==> config.mk <==
export PLATFORM = ihp-sg13g2
export DESIGN_NAME = packet_framer
export DESIGN_NICKNAME = d
export VERILOG_FILES = /design/src/rtl/pkt_defs.sv /design/src/rtl/packet_framer.sv
export SDC_FILE = /design/constraint.sdc
export NUM_CORES = 1
export LEC_CHECK = 0
export BUFFER_PORTS_ARGS = -buffer_cell sg13g2_buf_2
export CAP_MARGIN = 20
export CORE_MARGIN = 30
export CORE_UTILIZATION = 49
export CTS_CLUSTER_DIAMETER = 30
export DETAILED_ROUTE_END_ITERATION = 6
export PLACE_DENSITY = 0.76
export SLEW_MARGIN = 10
export SYNTH_ARGS = -nofsm -noshare
export SYNTH_HDL_FRONTEND = slang
export SYNTH_SLANG_ARGS = --single-unit
==> constraint.sdc <==
create_clock -name clk -period 1.1 [get_ports clk]
set_clock_uncertainty 0.2 [all_clocks]
set_input_delay 0.22 -clock clk [delete_from_list [all_inputs] [get_ports clk]]
set_output_delay 0.22 -clock clk [all_outputs]
set_load 0.02 [all_outputs]
==> src/rtl/pkt_defs.sv <==
// Shared symbol, stream-type and state definitions for the
// packet-identifier byte link (framer and check_byte).
package pkt_defs;

    localparam logic [7:0] STP = 8'hFB;
    localparam logic [7:0] SDP = 8'h5C;
    localparam logic [7:0] END = 8'hFD;
    localparam logic [7:0] EDB = 8'hFE;
    localparam logic [7:0] PAD = 8'hF7;

    localparam logic [1:0] tlp            = 2'b01;
    localparam logic [1:0] dllp           = 2'b10;
    localparam logic [1:0] not_valid_data = 2'b00;

    localparam int         CNT_W   = 11;
    localparam logic [10:0] CNT_MAX = 11'h7FF;

    typedef enum logic [1:0] {
        CB_NONE = 2'b00,
        CB_TLP  = 2'b01,
        CB_DLLP = 2'b10,
        CB_ERR  = 2'b11
    } cb_type_e;

    typedef enum logic [1:0] {
        IDLE = 2'b00,
        DATA = 2'b01,
        TAIL = 2'b10
    } fr_state_e;

    function automatic logic is_valid_type(input logic [1:0] t);
        return (t == tlp) || (t == dllp);
    endfunction

endpackage

==> src/rtl/packet_framer.sv <==
// Transmit framer: wraps TLP/DLLP payload bytes in STP/SDP ... END/EDB
// and fills idle cycles with PAD or invalid symbols.
module packet_framer
    import pkt_defs::*;
#(
    parameter int DLLP_LEN = 6,
    parameter bit PAD_IDLE = 1'b1
) (
    input  logic       clk,
    input  logic       rst_n,
    input  logic       pkt_valid,
    output logic       pkt_ready,
    input  logic [1:0] pkt_type,
    input  logic [7:0] pkt_data,
    input  logic       pkt_last,
    input  logic       pkt_abort,
    output logic [7:0] data_out,
    output logic       DK,
    output logic       valid,
    output logic       len_err,
    output logic       type_err
);

    localparam logic [CNT_W-1:0] DLLP_LEN_C = CNT_W'(DLLP_LEN);
    localparam logic [7:0]       IDLE_DATA  = PAD_IDLE ? PAD : 8'h00;

    fr_state_e        state_q, state_d;
    logic [CNT_W-1:0] cnt_q, cnt_d;
    logic             abort_q, abort_d;
    logic             is_dllp_q, is_dllp_d;
    logic [7:0]       data_out_q, data_out_d;
    logic             dk_q, dk_d;
    logic             valid_q, valid_d;
    logic             len_err_q, len_err_d;
    logic             type_err_q, type_err_d;
    logic             len_mis;

    always_comb begin
        state_d    = state_q;
        cnt_d      = cnt_q;
        abort_d    = abort_q;
        is_dllp_d  = is_dllp_q;
        data_out_d = IDLE_DATA;
        dk_d       = PAD_IDLE;
        valid_d    = PAD_IDLE;
        len_err_d  = 1'b0;
        type_err_d = 1'b0;
        pkt_ready  = 1'b0;
        len_mis    = is_dllp_q && (cnt_q != DLLP_LEN_C);

        unique case (state_q)
            IDLE: begin
                if (pkt_valid) begin
                    if (is_valid_type(pkt_type)) begin
                        // First payload byte stays on the bus for DATA.
                        is_dllp_d  = (pkt_type == dllp);
                        data_out_d = (pkt_type == dllp) ? SDP : STP;
                        dk_d       = 1'b1;
                        valid_d    = 1'b1;
                        state_d    = DATA;
                    end else begin
                        pkt_ready  = 1'b1;
                        type_err_d = 1'b1;
                    end
                end
            end
            DATA: begin
                pkt_ready  = 1'b1;
                data_out_d = 8'h00;
                dk_d       = 1'b0;
                valid_d    = 1'b0;
                if (pkt_valid) begin
                    data_out_d = pkt_data;
                    valid_d    = 1'b1;
                    if (cnt_q != CNT_MAX) begin
                        cnt_d = cnt_q + 1'b1;
                    end
                    if (pkt_abort) begin
                        abort_d = 1'b1;
                    end
                    if (pkt_last) begin
                        state_d = TAIL;
                    end
                end
            end
            TAIL: begin
                data_out_d = (abort_q || len_mis) ? EDB : END;
                dk_d       = 1'b1;
                valid_d    = 1'b1;
                len_err_d  = len_mis;
                cnt_d      = '0;
                abort_d    = 1'b0;
                state_d    = IDLE;
            end
            default: begin
                state_d = IDLE;
            end
        endcase
    end

    always_ff @(posedge clk or negedge rst_n) begin
        if (!rst_n) begin
            state_q    <= IDLE;
            cnt_q      <= '0;
            abort_q    <= 1'b0;
            is_dllp_q  <= 1'b0;
            data_out_q <= 8'h00;
            dk_q       <= 1'b0;
            valid_q    <= 1'b0;
            len_err_q  <= 1'b0;
            type_err_q <= 1'b0;
        end else begin
            state_q    <= state_d;
            cnt_q      <= cnt_d;
            abort_q    <= abort_d;
            is_dllp_q  <= is_dllp_d;
            data_out_q <= data_out_d;
            dk_q       <= dk_d;
            valid_q    <= valid_d;
            len_err_q  <= len_err_d;
            type_err_q <= type_err_d;
        end
    end

    assign data_out = data_out_q;
    assign DK       = dk_q;
    assign valid    = valid_q;
    assign len_err  = len_err_q;
    assign type_err = type_err_q;

endmodule

==> results of run 1 <==
==> synthesized netlist by cell type, drive strengths merged <==
master,instances
inv,8
nor3,9
nand3,7
nor2,9
xor2,1
a21o,3
nand2b,4
a21oi,11
nand2,15
nand4,5
nor2b,3
buf,6
or2,4
nor4,2
dfrbpq,27
a22oi,8
and3,1
and4,2
a221oi,4
or4,1
and2,7
o21ai,14
==> routing by layer <==
metal / track usage, % / vias up / share of wire [%] / wire length (µm)
Metal3: 6.44 / 66 / 40 / 2430
Metal2: 12.1 / 667 / 55 / 3340
Metal4: 0 / 0 / 5.8 / 356
Metal5: 0 / - / 0 / 0
Metal1: - / 765 / - / -
==> final cells by class <==
type | count | area [µm²]
Clock buffer | 6 | 79.8
Clock inverter | 1 | 5.44
Fill cell | 214 | 1370
Inverter | 8 | 47.2
Multi-Input combinational cell | 110 | 1110
Sequential cell | 27 | 1350
Timing Repair Buffer | 102 | 842
==> through the flow <==
| step | hold slack [ps] | power, mW | area (µm²) |
|---|---|---|---|
| after floorplan | 75.8 | 2.16 | 2470 |
| after global placement | 106 | 2.50 | 3050 |
| after detailed placement | 112 | 2.53 | 3050 |
| after CTS | 9.41 | 3.00 | 3280 |
| after global routing | 5.75 | 3.25 | 3430 |
| final | 13.4 | 3.09 | 3430 |
==> cells in the final DEF, fill, tap and decap left out, types with 7 or more instances in the layout <==
cell      instances
buf_1            58
buf_2            43
dfrbpq_1         14
o21ai_1          14
nand2_1          13
dfrbpq_2         13
a21oi_1          11
a22oi_1           8
inv_1             7
and2_1            7
nand3_1           7
==> sequential cells by signal, indices dropped and copies added (netlist names) <==
signal,cells
valid,1
cnt_q,11
is_dllp_q,1
DK,1
len_err,1
abort_q,1
data_out,8
type_err,1
state_q,2
==> power groups by stage <==
stage	logic [mW]	clock network, mW	registers [mW]
4_1_cts	0.836	0.390	1.77
6_report	0.963	0.378	1.75
5_1_grt	1.05	0.427	1.77
3_5_place_dp	0.748	0	1.78
2_1_floorplan	0.336	0	1.82
3_3_place_gp	0.722	0	1.78
==> critical path: cells and delay by family (launching register included) <==
family / cells / cell delay, ps
simple gates: 3 / 350
flops: 1 / 210
buf+inv: 1 / 80
==> cell families (layout without fill, tap and decap cells) <==
logic type | Yosys count | count (layout) | share of synthesized area [%]
simple gates | 69 | 69 | 25.5
compound gates | 40 | 40 | 16.6
flops | 27 | 27 | 53.6
buf+inv | 14 | 117 | 3.75
xor+xnor | 1 | 1 | 0.588
==> path summary, 6_finish.rpt <==
path                                         endpoint  cells past startpoint
worst max-delay path                        pkt_ready                      4
worst min-delay path            data_out[3]$_DFF_PN0_                      3
worst max register to register   cnt_q[9]$_DFFE_PN0P_                      5
worst min register to register    abort_q$_DFFE_PN0P_                      2
max in group asynchronous       data_out[1]$_DFF_PN0_                      2
min in group asynchronous        cnt_q[1]$_DFFE_PN0P_                      1
==> repair_timing <==
item,4_1_cts,5_1_grt
pin swaps,11,17
gates resized for setup,17,16
endpoints found under the setup margin,13,20
setup buffers,11,15
==> qor.yml, run 1 <==
place:
  gp_congestion: 0.508
  place_ws_ps: -96.2
  portBuffers: 27
  dp.cells: 222
  hpwlAfterDp_um: 4440
power_and_ir_drop:
  clkPwrFrac_pct: 12.2
  switchingPower_mw: 0.829
  p_per_area_nw_per_um2: 902
  p_int_mw: 2.27
  seq_power_share_pct: 56.7
  swShare_pct: 26.8
  leakagePower_nw: 109
  pwr-share-comb_pct: 31.1
  ir_drop_mv: 10.1
drt:
  antenna_left: 0
  first_pass_iters: 4
  drt-initial-drc-count: 88
  vias: 1498
  drcViolationCount: 0
  wire_per_inst_um: 24.1
  vias_per_cell: 5.90
  routed_wl_um: 6130
grt:
  grt_antenna_before_repair: 0
  grt_pass1_vias: 1407
  grt_overflow: 0
  grt_use_total_pct: 4.46
  grt_max_degree: 9
  grt_pass1_wl_um: 8820
cells_and_area:
  fin_cells: 254
  fin_util_pct: 71.5
  drive_gt1_share_pct: 30.3
  area_delta_synth_final_pct: 38.9
  insertedDiodeCount: 0
  finalNetCount: 269
critical_path:
  worst_path_largest_cell_delay_ps: 210
  r2r_start: "cnt_q[7]$_DFFE_PN0P_"
  path_class: "reg -> out"
  crit_arrival_ps: 840
  worstPathRequired_ps: 680
  path_cells: "nand2b_2, nor3_2, or2_1, buf_8"
  critPathSlowestCell: "dfrbpq_2"
  crit_fanout: 4
  start_kind: "flip-flop"
  setup.worst_path.start: "state_q[0]$_DFFE_PN0P_"
  rrSetupSlack_ps: -100
  endpoint_kind: "output port"
clock_tree:
  cts_tree: "built"
  cts_sinks: 27
  postCtsHoldBufs: 0
  clk_latency_ps: 190
  cts_max_level: 2
  clk_pin_slew_ps: 50
  clock-root-buffer: "buf_4"
  numCtsBuffers: 5
  clockBufferDepth: 2
synth:
  netlist_area_um2: 2470
  yosys-top-cells-area: "dfrbpq_1 54%, o21ai_1 5.1%, nand2_1 4.4%"
  syn-mean-instance-area_um2: 16.4
  yosys_warnings: 1
  synth_nets: 166
  synth_top_area_cell: "dfrbpq_1"
  synth_top_area_share_pct: 53.6
  ys_seq_area_share_pct: 53.6
  syn_inst: 151
  ys_types: 26
  ys_seq_elements: 27
die:
  rows: 18
  initial_core_util_pct: 51.4
  tap_cells: 0
  dieArea_um2: 17200
  die_w_um: 131
  core-area_um2: 4800
  die_height_um: 131
  pin_count: 28
timing:
  hold_violations: 0
  tns_ps: -580
  max_freq_ghz: 0.795
  period_needed_ps: 1260
  rsz0062_at_grt: "yes"
  setup_viol: 13
  finalCritPeriodShare_pct: 114
  drv_fanout: 0
  worstMarginPinSlew_ps: 218
  worst_slack_ps: -158
  finalMaxSlewViolations: 0
  slew_headroom_pct: 91.3
status:
  status: "finished, violations left"
  violations: "negative setup slack"
min_path:
  min-delay-path-class: "in -> reg"
  worstHoldStart: "pkt_data[3]"
job:
  maxCapViolations: 0
Note: power is estimated with default switching activity, not from simulation.
==> run 2: changes to the inputs <==
- ABC_AREA: default -> 1
==> run 2 against run 1 <==
  * The flow still finishes with violations (negative setup slack)
  * Core utilization is 1.7 points higher
  * Largest power group unchanged
  * Cell count is 6.3% higher
  * Critical path depth is 6 higher
  * Critical path type is now reg -> reg
  * Count of clock-buffer cells in the layout is 1 higher
  * Sequential share of layout area is 1.3 points lower
  * Flip-flop and latch count stayed put
  * Area after synthesis hardly changed
  * Global-route usage is 0.33 points higher
==> qor.yml, run 2 <==
cells_and_area:
  fin_cells: 270  # +6.3%
  finalNetCount: 284  # +5.6%
  largest-register: "cnt_q"
  largest_reg_flops: 11  # unchanged
  final_cell_mix: "54 x buf_1, 39 x buf_2, 24 x nand2_1, 22 x dfrbpq_1, 20 x nand2_2"
  final_common_cell: "buf_1"
  insertedDiodeCount: 0  # unchanged
  area_delta_synth_final_pct: 42.2
  drive_gt1_share_pct: 33.3  # +3.0 points
  num-fill-cells: 220  # +2.8%
timing:
  rsz0062_at_grt: "yes"
  setup_viol: 19  # +6
  period_needed_ps: 1440  # +185 ps
  hold_slack_ps: 16.3  # +2.92 ps
  finalCritPeriodShare_pct: 131  # +17 points
  drv_fanout: 0  # unchanged
  slew_headroom_pct: 93.5  # +2.2 points
  worst_slack_ps: -343  # -185 ps
  max_freq_ghz: 0.693  # -13%
  hold_violations: 0  # unchanged
  worstMarginPinSlew_ps: 162  # -56.0 ps
  finalMaxSlewViolations: 0  # unchanged
place:
  dp.cells: 244  # +9.9%
  hpwlAfterDp_um: 4590  # +3.4%
  gp_congestion: 0.483  # -5.0%
  portBuffers: 27  # unchanged
  place_ws_ps: -284  # -188 ps
drt:
  wire_per_inst_um: 24.3  # +0.63%
  wl_metal2_um: 3450  # +3.4%
  drcViolationCount: 0  # unchanged
  vias: 1559  # +4.1%
  routed_wl_um: 6550  # +7.0%
  first_pass_iters: 4  # unchanged
  drt-initial-drc-count: 123  # +40%
  metal3WireLength_um: 2300  # -5.3%
  vias_per_cell: 5.77  # -2.1%
  dr_wl_metal4_um: 777  # +120%
  antenna_left: 0  # unchanged
grt:
  grt_antenna_before_repair: 0  # unchanged
  grt_use_total_pct: 4.79  # +0.33 points
  grt_overflow: 0  # unchanged
  grt_max_degree: 9  # unchanged
  grt_pass1_wl_um: 9400  # +6.5%
  grt_pass1_vias: 1463  # +4.0%
critical_path:
  path_class: "reg -> reg"
  worst_path_largest_cell_delay_ps: 200  # about the same
  path_buf_inv: 2  # +1
  crit_top_cell: "nand2_2"
  start_kind: "flip-flop"
  crit_fanout: 3  # -1
  critPathSlowestCell: "dfrbpq_2"
  crit_arrival_ps: 1320  # +480 ps
  endpoint_kind: "flip-flop"
  worstPathRequired_ps: 980  # +300 ps
  cp_top_family: "simple AND/OR/NAND/NOR gates"
  path_cells: "nand2_2, nor3_2, nand4_1, nor3_2, nand4_1, buf_2, nand2_2, buf_8, nand2_2, nand2_2"
clock_tree:
  clock-root-buffer: "buf_4"
  numCtsBuffers: 5  # unchanged
  cts_sinks: 27  # unchanged
  cts_max_level: 2  # unchanged
  clockBufferDepth: 2  # unchanged
  clk_latency_ps: 200  # about the same
  cts_tree: "built"
  clk_pin_slew_ps: 50  # about the same
power_and_ir_drop:
  switchingPower_mw: 1.14  # +37%
  pwr-share-comb_pct: 40.8  # +9.7 points
  power.total_mw: 3.80  # +23%
  ir_drop_mv: 10.2  # +0.77%
  leakagePower_nw: 106  # -3.2%
  swShare_pct: 29.9  # +3.1 points
  p_int_mw: 2.66  # +18%
  seq_power_share_pct: 48.7  # -8.0 points
  clkPwrFrac_pct: 10.5  # -1.7 points
  p_per_area_nw_per_um2: 1080  # +20%
die:
  tap_cells: 0  # unchanged
  die_w_um: 131  # about the same
  dieArea_um2: 17200  # about the same
  die_height_um: 131  # about the same
  initial_core_util_pct: 51.5  # about the same
  core-area_um2: 4800  # unchanged
  rows: 18  # unchanged
  pin_count: 28  # unchanged
synth:
  synth_top_area_share_pct: 53.5  # about the same
  synth_most_common_cell: "nand2_1"
  synth_top_area_cell: "dfrbpq_1"
  synthTopCellsByCount: "41 x nand2_1, 27 x dfrbpq_1, 22 x inv_1"
  ys_types: 21  # -19%
  synth_ff_type: "dfrbpq_1"
  synth_nets: 183  # +10%
  yosys_warnings: 1  # unchanged
  syn_inst: 168  # +11%
  yosys-top-cells-area: "dfrbpq_1 54%, nand2_1 12%, nor2_1 6.2%"
  syn-mean-instance-area_um2: 14.7  # -10%
  ys_seq_area_share_pct: 53.5  # about the same
  netlist_area_um2: 2470  # about the same
  ys_seq_elements: 27  # unchanged
job:
  maxCapViolations: 0  # unchanged
status:
  violations: "negative setup slack"
  status: "finished, violations left"
min_path:
  min-delay-path-class: "in -> reg"
run 2: cell types whose count changed after synthesis, moves of 5 or more:
| cell | before | now |
|---|---|---|
| nand2_1 | 15 | 41 |
| and2_1 | 7 | 0 |
| inv_1 | 6 | 22 |
| nand3_1 | 7 | 12 |
| a22oi_1 | 8 | 1 |
| a21oi_1 | 11 | 5 |
| nor2_1 | 8 | 21 |
run 2: metal layers:
metal / share of wire (%) / global-route usage, %
Metal5: 0.32 / 0
Metal4: 12 / 0.184
Metal2: 53 / 13.8
Metal3: 35 / 6.13
run 2: final timing paths:
kind                                        from                    end  slack [ps]  cells past startpoint
min reg2reg                is_dllp_q$_DFFE_PN0P_  is_dllp_q$_DFFE_PN0P_         120                      2
max in group asynchronous                  rst_n  data_out[7]$_DFF_PN0_         390                      2
min                                  pkt_data[4]  data_out[4]$_DFF_PN0_          20                      2
max                         cnt_q[0]$_DFFE_PN0P_   cnt_q[8]$_DFFE_PN0P_        -340                     10
min in group asynchronous                  rst_n  data_out[4]$_DFF_PN0_          70                      1
max reg2reg                 cnt_q[0]$_DFFE_PN0P_   cnt_q[8]$_DFFE_PN0P_        -340                     10
run 2: metrics by stage:
step / util (%) / TNS, ps / cell area [µm²]
after floorplan: - / -3660 / 2480
after global placement: 64.0 / -2700 / 3070
after detailed placement: 64.0 / -3750 / 3070
after CTS: 68.9 / -3580 / 3310
after global routing: 73.2 / -5990 / 3510
final: 73.2 / -4230 / 3510
run 2: cell type report:
type	count	area, µm²	area share (%)
multi-input combinational	115	1070	30.5
timing repair buffer	98	889	25.3
inverter	22	131	3.72
clock inverter	1	5.44	0.155
clock buffer	7	87.1	2.48
sequential	27	1330	37.9
run 2: worst register-to-register path, delay by kind of cell (launching register included):
| kind | cells | stage delay [ps] |
|---|---|---|
| DFF | 1 | 200 |
| buffers and inverters | 2 | 210 |
| and+or+nand+nor | 8 | 730 |
run 2: what timing repair did:
item                                    4_1_cts  5_1_grt
endpoints found under the setup margin       19       20
pin swaps                                     7        9
cloned                                        0        0
setup buffers                                10        7
hold buffers                                  1        0
hold endpoints to repair                      1        0
gates resized for setup                      11       33
run 2: cell families after synthesis:
family                 share of synthesized area, %
and+or+nand+nor                                31.9
AOI/OAI and AO/OA                              7.56
DFF                                            53.5
buffers and inverters                          6.98
run 2: power groups by stage:
stage	registers (mW)	logic, mW	clock network, mW
global placement	1.83	1.10	0
detailed placement	1.85	1.14	0
CTS	1.83	1.26	0.410
global route	1.87	1.67	0.441
floorplan	1.96	0.508	0
finish	1.85	1.55	0.400
==> run 3: changes to the inputs <==
- HOLD_SLACK_MARGIN: default -> 0.12
==> run 3 against run 2 <==
  * The run still ends with negative setup slack unresolved
  * Critical path depth did not move
  * Wire length rose by 5.0%
  * Flip-flop and latch count did not move
  * Worst setup slack got worse by 30 ps
  * Design area rose by 4.9%
  * Sequential share of layout area fell by 1.8 points
  * Hold slack improved by 110 ps
  * Cell count rose by 3.7%
  * Maximum frequency fell by 2.0%
  * Global-route usage rose by 0.46 points
  * Largest power group unchanged
==> qor.yml, run 3 (same netlist as run 2, synthesis figures left out) <==
critical_path:
  path_class: "reg -> reg"
  r2r_start: "cnt_q[0]$_DFFE_PN0P_"
  ff2ff_path_depth: 10  # unchanged
  worstPathRequired_ps: 980  # about the same
  cp_top_family: "simple AND/OR/NAND/NOR gates"
  endpoint_kind: "flip-flop"
  path_buf_inv: 1  # -1
  worst_path_largest_cell_delay_ps: 200  # about the same
  start_kind: "flip-flop"
  rrSetupSlack_ps: -370  # -30 ps
  r2r_end: "cnt_q[10]$_DFFE_PN0P_"
  path_cells: "nand2_2, nor3_2, nand4_1, nor3_2, buf_1, nand3_1, nor2_1, nor2b_1, nand2_1, nand2_1"
  crit_fanout: 4  # +1
  crit_arrival_ps: 1360  # +40 ps
  critPathSlowestCell: "dfrbpq_2"
drt:
  antenna_left: 0  # unchanged
  drcViolationCount: 0  # unchanged
  vias: 1589  # +1.9%
  routed_wl_um: 6880  # +5.0%
  vias_per_cell: 5.68  # -1.7%
  first_pass_iters: 4  # unchanged
  wire_per_inst_um: 24.6  # +1.2%
  drt-initial-drc-count: 132  # +7.3%
cells_and_area:
  drive_gt1_share_pct: 31.4  # -1.9 points
  final_cell_area_um2: 3690  # +4.9%
  finalNetCount: 294  # +3.5%
  num-fill-cells: 202  # -8.2%
  final_cell_mix: "54 x buf_1, 38 x buf_2, 22 x dfrbpq_1, 22 x nand2_1, 22 x nand2_2"
  largest_reg_flops: 11  # unchanged
  final_common_cell: "buf_1"
  largest-register: "cnt_q"
  insertedDiodeCount: 0  # unchanged
  area_delta_synth_final_pct: 49.2
timing:
  max_freq_ghz: 0.679  # -2.0%
  period_needed_ps: 1470  # +29.6 ps
  drv_fanout: 0  # unchanged
  slew_headroom_pct: 90.6  # -3.0 points
  rsz0062_at_grt: "yes"
  finalMaxSlewViolations: 0  # unchanged
  hold_violations: 0  # unchanged
  finalCritPeriodShare_pct: 134  # +2.7 points
  hold_slack_ps: 128  # +112 ps
  worst_slack_ps: -372  # -29.6 ps
  worstMarginPinSlew_ps: 236  # +74.0 ps
  setup_viol: 19  # unchanged
clock_tree:
  cts_max_level: 2  # unchanged
  cts_sinks: 27  # unchanged
  cts_tree: "built"
  numCtsBuffers: 5  # unchanged
  clk_latency_ps: 210  # about the same
  clock-root-buffer: "buf_4"
  clockBufferDepth: 2  # unchanged
  clk_pin_slew_ps: 50  # about the same
die:
  rows: 18  # unchanged
  tap_cells: 0  # unchanged
  initial_core_util_pct: 51.5  # unchanged
  pin_count: 28  # unchanged
  die_w_um: 131  # unchanged
  dieArea_um2: 17200  # unchanged
  core-area_um2: 4800  # unchanged
  die_height_um: 131  # unchanged
place:
  postPlaceCellArea_um2: 3070  # unchanged
  hpwlAfterDp_um: 4590  # unchanged
  gp_congestion: 0.483  # unchanged
  portBuffers: 27  # unchanged
min_path:
  worstHoldStart: "is_dllp_q$_DFFE_PN0P_"
  hold_path_depth: 2  # unchanged
  hold_path_end: "is_dllp_q$_DFFE_PN0P_"
  min-delay-path-class: "reg -> reg"
power_and_ir_drop:
  ir_drop_mv: 8.92  # -13%
  p_per_area_nw_per_um2: 1050  # -3.2%
  leakagePower_nw: 101  # -4.1%
grt:
  grt_antenna_before_repair: 0  # unchanged
  grt_max_degree: 9  # unchanged
  grt_pass1_vias: 1515  # +3.6%
  grt_use_total_pct: 5.25  # +0.46 points
  grt_pass1_wl_um: 10200  # +8.3%
  grt_overflow: 0  # unchanged
status:
  violations: "negative setup slack"
  status: "finished, violations left"
job:
  maxCapViolations: 0  # unchanged
[run 3: metrics by stage]
stage	instances	power, mW	worst slack, ps	setup TNS (ps)	utilization (%)
6_report	280	3.86	-372	-4950	76.8
5_1_grt	280	4.04	-464	-6400	76.8
4_1_cts	274	3.53	-295	-3580	72.7
3_5_place_dp	244	2.99	-284	-3750	64.0
3_3_place_gp	244	2.93	-208	-2700	64.0
2_1_floorplan	168	2.47	-337	-3660	-
[run 3: cell type report]
| type | count | area (µm²) | area share (%) |
|---|---|---|---|
| Clock buffer | 7 | 87.1 | 2.36 |
| Clock inverter | 1 | 5.44 | 0.148 |
| Inverter | 22 | 127 | 3.44 |
| Multi-Input combinational cell | 115 | 1080 | 29.2 |
| Sequential cell | 27 | 1330 | 36.1 |
| Timing Repair Buffer | 108 | 1060 | 28.7 |
[run 3: report_power, final]
| part | switching (mW) | total, mW | internal, mW |
|---|---|---|---|
| Combinational | 0.853 | 1.58 | 0.730 |
| Sequential | 0.0954 | 1.86 | 1.76 |
| Clock | 0.226 | 0.417 | 0.192 |
| Total | 1.17 | 3.86 | 2.68 |
[run 3: metal layers]
metal,GRT usage [%],wire length (µm),vias to the layer above
Metal3,6.52,2440,102
Metal4,0.315,685,0
Metal5,0,0,-
Metal1,-,-,791
Metal2,15.3,3750,696
[run 3: worst max-delay path by stage]
stage                    startpoint               endpoint  slack, ps  depth (start not counted)
6_report       cnt_q[0]$_DFFE_PN0P_  cnt_q[10]$_DFFE_PN0P_       -370                         10
4_1_cts        cnt_q[0]$_DFFE_PN0P_   cnt_q[6]$_DFFE_PN0P_       -290                         10
2_1_floorplan  cnt_q[0]$_DFFE_PN0P_  cnt_q[10]$_DFFE_PN0P_       -340                         10
5_1_grt        cnt_q[0]$_DFFE_PN0P_   cnt_q[9]$_DFFE_PN0P_       -460                         10
3_5_place_dp   cnt_q[3]$_DFFE_PN0P_   cnt_q[8]$_DFFE_PN0P_       -280                          8
3_3_place_gp   cnt_q[0]$_DFFE_PN0P_   cnt_q[2]$_DFFE_PN0P_       -210                          9
[run 3: what timing repair did]
item                                    4_1_cts  5_1_grt
gates resized for setup                      11       31
setup buffers                                10        7
gates cloned                                  0        0
hold buffers                                 12        0
pin swaps                                     7        9
endpoints found under the setup margin       19       20
endpoints found under the hold margin        16        0
[run 3: worst reg2reg max path, stage delays in order (launching register included)]
cell and delay, ps:
dfrbpq_2 200, nand2_2 60, nor3_2 100, nand4_1 160
nor3_2 130, buf_1 140, nand3_1 120, nor2_1 90
nor2b_1 70, nand2_1 40, nand2_1 40
